**config.mk**
```make
export PLATFORM = asap7
export DESIGN_NAME = note_recorder
export DESIGN_NICKNAME = d
export VERILOG_FILES = /design/src/rtl/note_recorder.sv
export SDC_FILE = /design/constraint.sdc
export NUM_CORES = 1
export LEC_CHECK = 0
export ABC_AREA = 1
export BUFFER_PORTS_ARGS = -buffer_cell BUFx2_ASAP7_75t_R
export CAP_MARGIN = 20
export CELL_PAD_IN_SITES_DETAIL_PLACEMENT = 1
export CELL_PAD_IN_SITES_GLOBAL_PLACEMENT = 1
export CORE_ASPECT_RATIO = 0.75
export CORE_MARGIN = 1.5
export CORE_UTILIZATION = 50
export CORNER = TC
export CTS_BUF_LIST = BUFx2_ASAP7_75t_R BUFx4_ASAP7_75t_R BUFx8_ASAP7_75t_R
export DETAILED_ROUTE_END_ITERATION = 16
export PLACE_DENSITY = 0.81
export SLEW_MARGIN = 40
export SYNTH_ARGS = -nofsm -noshare
export SYNTH_HDL_FRONTEND = slang
export SYNTH_SLANG_ARGS = --single-unit
```
**constraint.sdc**
```tcl
# times in ps, capacitances in fF
create_clock -name clk -period 355 [get_ports clk]
set_clock_uncertainty 20 [all_clocks]
set_input_delay 71 -clock clk [delete_from_list [all_inputs] [get_ports clk]]
set_output_delay 71 -clock clk [all_outputs]
set_load 2 [all_outputs]
```
**src/rtl/note_recorder.sv**
```systemverilog
// Records keypad notes into song memory as {note, duration} entries and ends each recording with a 12'h000 terminator.
// Optional NOTE_RECORDER_RESTS_EN: rest segments closed by a key press, or split at 63 beats, are also written.
module note_recorder #(
  parameter int ADDR_WIDTH = 7
) (
  input  logic                  clk,
  input  logic                  reset,
  input  logic                  record_start,
  input  logic                  record_stop,
  input  logic                  beat,
  input  logic                  key_down,
  input  logic [5:0]            key_note,
  output logic                  wr_en,
  output logic [ADDR_WIDTH-1:0] wr_addr,
  output logic [11:0]           wr_data,
  output logic                  recording,
  output logic                  full,
  output logic [ADDR_WIDTH-1:0] song_length
);

  localparam logic [ADDR_WIDTH-1:0] LAST_DATA = {{(ADDR_WIDTH-1){1'b1}}, 1'b0};
  localparam logic [ADDR_WIDTH-1:0] TERM_ADDR = '1;
`ifdef NOTE_RECORDER_RESTS_EN
  localparam bit RESTS_EN = 1'b1;
`else
  localparam bit RESTS_EN = 1'b0;
`endif

  typedef enum logic [1:0] {IDLE, ARMED, REC, FLUSH} state_t;

  state_t                  state;
  logic                    term_sent;
  logic                    key_q;
  logic [ADDR_WIDTH-1:0]   addr;
  logic [5:0]              seg_note;
  logic [5:0]              seg_dur;

  logic                    seg_close;
  logic                    seg_write;
  logic [5:0]              next_note;
  logic [11:0]             entry;

  // A zero-beat segment still lasted at least one beat from the listener's view.
  function automatic logic [5:0] dur_floor1(input logic [5:0] d);
    return (d == 6'd0) ? 6'd1 : d;
  endfunction

  always_comb begin
    seg_close = record_stop || (key_down != key_q) ||
                (key_down && (key_note != seg_note)) ||
                (beat && (seg_dur == 6'd63));
    // A rest still open at stop time is always dropped.
    seg_write = record_stop ? (seg_note != 6'd0) : ((seg_note != 6'd0) || RESTS_EN);
    next_note = key_down ? key_note : 6'd0;
    entry     = {seg_note, dur_floor1(seg_dur)};
  end

  always_ff @(posedge clk or posedge reset) begin
    if (reset) begin
      state       <= IDLE;
      term_sent   <= 1'b0;
      key_q       <= 1'b0;
      addr        <= '0;
      seg_note    <= 6'd0;
      seg_dur     <= 6'd0;
      wr_en       <= 1'b0;
      wr_addr     <= '0;
      wr_data     <= 12'h000;
      recording   <= 1'b0;
      full        <= 1'b0;
      song_length <= '0;
    end else begin
      wr_en <= 1'b0;
      key_q <= key_down;
      case (state)
        IDLE: begin
          if (record_start) begin
            full        <= 1'b0;
            song_length <= '0;
            addr        <= '0;
            state       <= ARMED;
          end
        end
        ARMED: begin
          if (record_stop) begin
            wr_en     <= 1'b1;
            wr_addr   <= addr;
            wr_data   <= 12'h000;
            term_sent <= 1'b1;
            recording <= 1'b1;
            state     <= FLUSH;
          end else if (key_down) begin
            seg_note  <= key_note;
            seg_dur   <= 6'd0;
            recording <= 1'b1;
            state     <= REC;
          end
        end
        REC: begin
          if (seg_close) begin
            if (seg_write) begin
              wr_en       <= 1'b1;
              wr_addr     <= addr;
              wr_data     <= entry;
              addr        <= addr + 1'b1;
              song_length <= song_length + 1'b1;
            end
            if (record_stop && !seg_write) begin
              wr_en     <= 1'b1;
              wr_addr   <= addr;
              wr_data   <= 12'h000;
              term_sent <= 1'b1;
              state     <= FLUSH;
            end else if (record_stop || (seg_write && (addr == LAST_DATA))) begin
              term_sent <= 1'b0;
              state     <= FLUSH;
            end
            seg_note <= next_note;
            seg_dur  <= beat ? 6'd1 : 6'd0;
          end else if (beat) begin
            seg_dur <= seg_dur + 6'd1;
          end
        end
        FLUSH: begin
          // Terminator goes out on the first FLUSH cycle; recording drops after it.
          if (!term_sent) begin
            wr_en     <= 1'b1;
            wr_addr   <= addr;
            wr_data   <= 12'h000;
            full      <= (addr == TERM_ADDR);
            term_sent <= 1'b1;
          end else begin
            recording <= 1'b0;
            state     <= IDLE;
          end
        end
        default: state <= IDLE;
      endcase
    end
  end

endmodule

```
After elaboration in Yosys (flattened, before gate mapping). Cells that the tools add are included.

$add $sub $neg: 3. Equal/unequal tests: 20. Mux-type cells: 57. Reductions and logical operators: 25.

Operators with widths (number): 7-bit 2-to-1 mux (10); 12-bit 2-to-1 mux (5); 6-bit 2-to-1 mux (9); 12-bit case mux with 3 select lines (1); 7-bit case mux with 2 select lines (2); 6-bit case mux with 2 select lines (2); 7-bit case mux with 3 select lines (1); 2-bit inequality test (second input constant) (8); 4-bit AND reduction (4); 1-bit 2-to-1 mux (15); 7-bit by 1-bit adder with 7-bit output (second input constant) (2); 7-bit equality test (second input constant) (2); 2-bit 2-to-1 mux (7); 3-bit inequality test (second input constant) (4); 5-bit AND reduction (2); 2-bit case mux with 4 select lines (1); 2-bit nonzero test (4); 6-bit by 1-bit adder with 6-bit output (second input constant) (1); 6-bit equality test (second input constant) (1); 6-bit zero test (1); 6-bit inequality test (1); 1-bit case mux with 3 select lines (2); 3-bit AND reduction (2); 6-bit nonzero test (1); other kinds (9) (17).

Register bits: 52. Bits of input ports: 12. Output and inout bits: 29. Word-level logic and storage cells: 117.

Logic depth before layout (Yosys ltp). Gate-level depths: netlist of the first run.

Depth after elaboration: 7. Gate-level depth with buffers: 11. Gate-level depth less buffers: 9.

Worst setup path before layout of the first run. Ideal clock, no wire load.

Path kind: register to register. Start point: reg seg_dur[0]. End point: reg addr[0]. Data arrival time: 296.0 ps. Data required time: 313.4 ps. Setup slack: 17.4 ps. Cell stages (with the launch flop): 10. Clock period less this slack: 337.6 ps. Path through: DFFASRHQNx1 > NOR2x2 > NAND3x2 > OAI21x1 > INVx2 > OAI21x1 > OAI21x1 > BUFx6f > OAI21x1 > NAND2x2.

Longest elaborated chain between the ends: 5.

RTL lines: start: declaration (line 36) `logic [5:0] seg_dur;`; start signal: assignment (line 119) `seg_dur <= beat ? 6'd1 : 6'd0;`; start signal: assignment (line 121) `seg_dur <= seg_dur + 6'd1;`; 6-bit equality test (line 51) `(beat && (seg_dur == 6'd63));`; 1-bit logical AND (line 51); 1-bit logical OR (line 50) `(key_down && (key_note != seg_note)) ||`; 2-bit inequality test (no line); 4-bit AND reduction (no line); end signal: assignment (line 105) `addr <= addr + 1'b1;`; end: declaration (line 34) `logic [ADDR_WIDTH-1:0] addr;`.

Every way passes these cells. A chain may end at the register's enable or synchronous reset.

Final worst setup path of the first run.
Start point: reg seg_dur[0]. End point: reg state[1].

Longest elaborated chain between the ends: 5.

RTL lines: 6-bit equality test (line 51); 1-bit logical AND (line 51); 1-bit logical OR (line 50); 2-bit inequality test (no line); 5-bit AND reduction (no line); end signal: assignment (line 60) `state <= IDLE;`; end signal: assignment (line 81) `state <= ARMED;`; end signal: assignment (line 91) `state <= FLUSH;`; end: declaration (line 31) `state_t state;`.

Every way passes these cells.

==> results of run 1 <==
-- flip-flops by register name, indices dropped and copies added, names as in the netlist --
register / count
wr_en: 1
seg_note: 6
seg_dur: 6
wr_data: 12
song_length: 7
term_sent: 1
wr_addr: 7
state: 2
full: 1
addr: 7
recording: 1
key_q: 1
-- kinds of logic after synthesis --
family          share of synthesized area
other cells                      0.000766
flops                               0.345
compound gates                      0.174
buf+inv                            0.0978
simple gates                        0.340
xor+xnor                           0.0424
-- worst paths after layout --
kind                                   to  slack (ps)  depth (start not counted)
max in group asynchronous  song_length[4]         263                          3
min in group asynchronous      wr_data[2]           9                          3
hold / removal                seg_note[2]           7                          3
hold reg to reg                wr_addr[6]          45                          3
setup / recovery                 state[1]          22                          9
setup reg to reg                 state[1]          22                          9
-- cell type report --
class	instances	share of cell area
sequential	52	0.306
multi-input combinational	270	0.493
tap	66	0.0299
clock buffer	5	0.00792
clock inverter	3	0.00339
inverter	73	0.0536
timing repair buffer	56	0.0715
tie	52	0.0353
-- layout by cell type (no fill, tap or decap) --
cell type    instances
NAND2x1             49
XNOR2x2              5
BUFx2               40
NOR3x1               7
AND3x1              18
NAND2x2             10
INVx6                1
INVx1               61
INVx3                3
AND3x2               2
DFFASRHQNx1         52
BUFx3               11
BUFx4                5
NOR2x1              25
AO21x1               9
AOI211x1             2
INVx2               10
INVx4                1
XOR2x2               9
AOI21x1             11
AND2x2               7
OR5x1                1
NOR2x2               2
BUFx6f               5
TIEHIx1             52
OAI21x1             60
OA21x2               5
XNOR2x1              1
AND4x1               2
NAND3x1             44
NAND3x2              1
-- worst max-delay path, stage by stage (launching register included) --
cell and delay, ps:
DFFASRHQNx1 85, NOR2x2 32, NAND3x2 25, OAI21x1 20, INVx2 11, OAI21x1 21
OAI21x1 16, BUFx3 42, OAI21x1 22, NAND2x2 16
-- per-stage QoR --
stage	instances	setup slack, ps	utilization
6_report	577	21.6	0.588
5_1_grt	577	10.6	0.588
4_1_cts	575	10.4	0.586
3_5_place_dp	567	15.7	0.579
3_3_place_gp	567	24.2	0.579
2_1_floorplan	468	17.4	-
-- layer usage --
| layer | GRT usage | part of all wire |
|---|---|---|
| M2 | 0.192 | 0.48 |
| M3 | 0.128 | 0.44 |
| M4 | 0.0209 | 0.070 |
| M5 | 0.0110 | 0.011 |
| M6 | 0 | 0 |
| M7 | 0 | 0 |
-- power by group through the flow --
stage / Combinational, uW / Sequential, uW / Clock (uW)
final: 579 / 214 / 88.4
after global routing: 608 / 216 / 94.5
after CTS: 575 / 216 / 90.4
after detailed placement: 573 / 220 / 0
after global placement: 567 / 219 / 0
after floorplan: 513 / 217 / 0
==> flow_summary.yaml, run 1 <==
finish:
  multiInputGateArea_um2: 31.8
  syn2layout_area_growth_pct: 12.9
  regArea_um2: 19.7
  final_area_um2: 64.5
  fill_cells: 817
  final_nets: 522
  diodes: 0
  drive_gt1_frac: 0.229
grt:
  gr-usage-all-layers: 0.0719
  grt_start_max_net_pins: 53
  grt_overflow_total: 0
  grt_pass1_vias: 3528
  grt_pass1_wl_um: 1760
setup_path:
  critPathRequiredTime_ps: 378
  startpoint_type: "register"
  critPathMaxFanout: 15
  rr_startpoint: "seg_dur[0]"
  end_kind: "register"
  path_class: "reg -> reg"
  cp-startpoint: "seg_dur[0]"
  arrival_ps: 356
power_and_ir_drop:
  power.total_uw: 881
  cellPowerDensity_nw_per_um2: 13700
  ir_worst_vdd_mv: 5.37
  net-switching-power_uw: 491
  p_seq_frac: 0.243
  power.internal_uw: 390
  clockPowerShare: 0.100
  swShare: 0.557
  leakage_uw: 0.0445
  combPwrFrac: 0.657
detailed_routing:
  wl_m2_um: 516
  wl_m4_um: 75
  dr.first_iter.drc_count: 90
  drc_errors: 0
  m3WireLength_um: 471
  drt-total-wl_um: 1080
  drtPass1Iterations: 4
  final_antenna_net_count: 0
  via_count: 3750
  viasPerCell: 6.50
  wl_per_cell_um: 1.86
clock_tree:
  cts_buffers: 5
  clk_latency_ps: 60
  cts_buffer_depth: 2
  cts_root_buffer: "BUFx4"
  postCtsSetupRepairBufs: 0
  cts.sinks: 52
  cts_resized: 0
  hold_buffers: 0
  cts_tree: "built"
  clkTransAtPathRegs_ps: 30
  cts-htree-levels: 2
die:
  die_y_um: 12.3
  coreArea_um2: 110
  io_pins: 41
  num_rows: 33
  die_area_um2: 188
  dieWidth_um: 15.3
  start_util: 0.520
sta:
  setup_viol: 0
  hold_slack_ps: 6.81
  slew_headroom: 0.651
  hold_viol: 0
  fmax_ghz: 3.00
  final_max_slew_viol_count: 0
  worstMarginPinSlew_ps: 112
  rsz0062_at_grt: "no"
  setup_tns_ps: 0
  fin_crit_sh: 0.939
  fin_crit_ps: 333
synthesis:
  ys_types: 32
  ys_seq_area_frac: 0.345
  postSynthCellCount: 417
  async_reset_ff_frac: 1.00
  yosys_warnings: 1
  syn_area_um2: 57.1
  synth_most_common_cell: "INVx1"
  synth_common_cells: "62 x INVx1, 60 x OAI21x1, 52 x DFFASRHQNx1, 49 x NAND2x1, 44 x NAND3x1"
  synth_top_area_frac: 0.345
  yosysTopAreaCell: "DFFASRHQNx1"
  synth.area.top_cells: "DFFASRHQNx1 35%, NAND3x1 12%, OAI21x1 12%"
  synth_area_per_cell_um2: 0.137
  ys_ff_latch: 52
  synth_ff_type: "DFFASRHQNx1"
hold_path:
  worstHoldStart: "key_note[2]"
  worstHoldPathType: "in -> reg"
outcome:
  status: "complete, no violations"
placed_design:
  numPortBuffers: 40
  placed_area_um2: 63.6
  dp_hpwl_um: 809
  place.gp.congestion: 0.529
run:
  maxCapViolCount: 0
Power figures use the tool's default switching activity.
==> run 2, diff against run 1 <==
- BUFFER_PORTS_ARGS: -buffer_cell BUFx2_ASAP7_75t_R -> default
- CORE_UTILIZATION: 50 -> 53
- DONT_BUFFER_PORTS: default -> 1
==> run 2 against run 1 <==
Routed wire length fell by 2.0%. Via count fell by 1.9%. Worst setup slack got worse by 4.1 ps. Sequential power fell by 2%. Clock power rose by 4.8%. Utilization rose by 1.2 points. First-iteration DRC count fell by 5.6%. Critical path type unchanged. Largest cell class unchanged. Largest power group unchanged.
==> flow_summary.yaml, run 2 (synthesized netlist as in run 1, its figures left out) <==
finish:
  diodes: 0
  mostFrequentLayoutCell: "INVx1"
  final_area_um2: 61.8
  final_nets: 488
  syn2layout_area_growth_pct: 8.22
  multiInputGateArea_um2: 31.8
  layout_common_cells: "61 x INVx1, 60 x OAI21x1, 52 x DFFASRHQNx1, 52 x TIEHIx1, 49 x NAND2x1"
  regMostFlops: "wr_data"
  fill_cells: 742
  regArea_um2: 19.7
  layout.cells.non_filler: 540
  largest_reg_flops: 12
  drive_gt1_frac: 0.172
detailed_routing:
  drt-total-wl_um: 1050
  wl_per_cell_um: 1.95
  drtPass1Iterations: 2
  viasPerCell: 6.81
  dr.first_iter.drc_count: 85
  drc_errors: 0
  via_count: 3680
  final_antenna_net_count: 0
power_and_ir_drop:
  ir_worst_vdd_mv: 4.39
  power.total_uw: 858
  leakage_uw: 0.0404
  cellPowerDensity_nw_per_um2: 13900
grt:
  gr-usage-all-layers: 0.0725
  grt_overflow_total: 0
  grt_pass1_wl_um: 1710
  use_m3: 0.131
  grt_util_m2: 0.180
  grt-busiest-layer: "M2"
  grt_start_max_net_pins: 53
  grtUsagem4: 0.0275
  grt_pass1_vias: 3380
placed_design:
  numPortBuffers: 0
  dp_hpwl_um: 784
  placedCellCount: 525
  pre_cts_slack_ps: 19.5
  place.gp.congestion: 0.543
  placed_area_um2: 60.4
die:
  start_util: 0.554
  num_rows: 32
  die_y_um: 12.0
  die_area_um2: 180
  io_pins: 41
  coreArea_um2: 103
  dieWidth_um: 15.0
setup_path:
  ff2ff_path_depth: 9
  cpPeakStageDelay_ps: 79
  startpoint_type: "register"
  rr_startpoint: "seg_dur[2]"
  reg2reg_to: "wr_addr[0]"
  r2r_slack_ps: 18
  critPathMaxFanout: 21
  crit_top_cell: "OAI21x1"
  end_kind: "register"
  arrival_ps: 360
  slowest_stage: "DFFASRHQNx1"
  critPathRequiredTime_ps: 377
  path_class: "reg -> reg"
  cp_cell_sequence: "NOR2x1 > NAND3x2 > OAI21x1 > INVx2 > OAI21x1 > OAI21x1 > BUFx3 > OAI21x1 > NAND2x1"
hold_path:
  worstHoldStart: "key_down"
  min_path_cells: 1
  worstHoldPathType: "in -> reg"
  hold_end: "key_q"
sta:
  setup_viol: 0
  setup_tns_ps: 0
  final_max_slew_viol_count: 0
  finalWorstSetupSlack_ps: 17.5
  fin_crit_sh: 0.951
  fin_crit_ps: 337
  fmax_ghz: 2.96
  hold_viol: 0
  slew_headroom: 0.508
  rsz0062_at_grt: "no"
  worstMarginPinSlew_ps: 157
clock_tree:
  cts_resized: 0
  cts_tree: "built"
  cts-htree-levels: 2
  clk_latency_ps: 60
  cts_root_buffer: "BUFx4"
  cts_buffers: 5
  cts.sinks: 52
  clkTransAtPathRegs_ps: 29
  cts_buffer_depth: 2
run:
  maxCapViolCount: 0
outcome:
  status: "complete, no violations"
## run 2: cell types whose count changed in the layout (fill, tap and decap cells not counted), sizes merged
cell / before / now
BUF: 61 / 28
INV: 76 / 74
## run 2: stage by stage
| stage | hold WS [ps] | util |
|---|---|---|
| final | 2.04 | 0.599 |
| after global routing | 1.50 | 0.599 |
| after CTS | 1.73 | 0.599 |
| after detailed placement | 41.6 | 0.586 |
| after global placement | 41.7 | 0.586 |
| after floorplan | 40.6 | - |
## run 2: where the power goes
group          internal [uW]  switching [uW]  total [uW]  leakage, uW
Sequential               182            28.1         210      0.00783
Combinational            161             395         555       0.0316
Clock                   37.0            55.6        92.6     0.000964
Total                    379             478         858       0.0404
## run 2: how the worst max path moves through the flow
stage               start          end  slack [ps]  depth (start not counted)
3_3_place_gp   seg_dur[2]   wr_addr[1]          33                          9
4_1_cts        seg_dur[2]   wr_addr[1]          20                          9
5_1_grt        seg_dur[2]   wr_addr[2]           6                          9
6_report       seg_dur[2]   wr_addr[0]          18                          9
2_1_floorplan  seg_dur[0]      addr[0]          17                          9
3_5_place_dp   seg_dur[2]  seg_note[1]          20                          9
## run 2: what timing repair did
action / in CTS / in global routing
setup buffers: 0 / 0
hold endpoints to repair: 7 / 3
hold buffers: 7 / 1
## run 2: worst max-delay path: cells and delay by family (launching register included)
kind | cells | cell delay [ps]
AO/OA/AOI/OAI | 4 | 75
buffers and inverters | 2 | 57
flip-flops | 1 | 79
AND/OR/NAND/NOR | 3 | 77
## run 2: cell type report
type                       instances  area share
multi-input combinational        270       0.514
sequential                        52       0.319
inverter                          73      0.0562
tie                               52      0.0368
timing repair buffer              22      0.0311
tap                               64      0.0302
clock buffer                       6      0.0111
clock inverter                     1     0.00165
## run 2: layer usage
| layer | wire, um | up-vias |
|---|---|---|
| M6 | 0 | 0 |
| M7 | 0 | - |
| M2 | 448 | 2122 |
| M5 | 25 | 0 |
| M1 | - | 1386 |
| M4 | 104 | 20 |
| M3 | 475 | 152 |
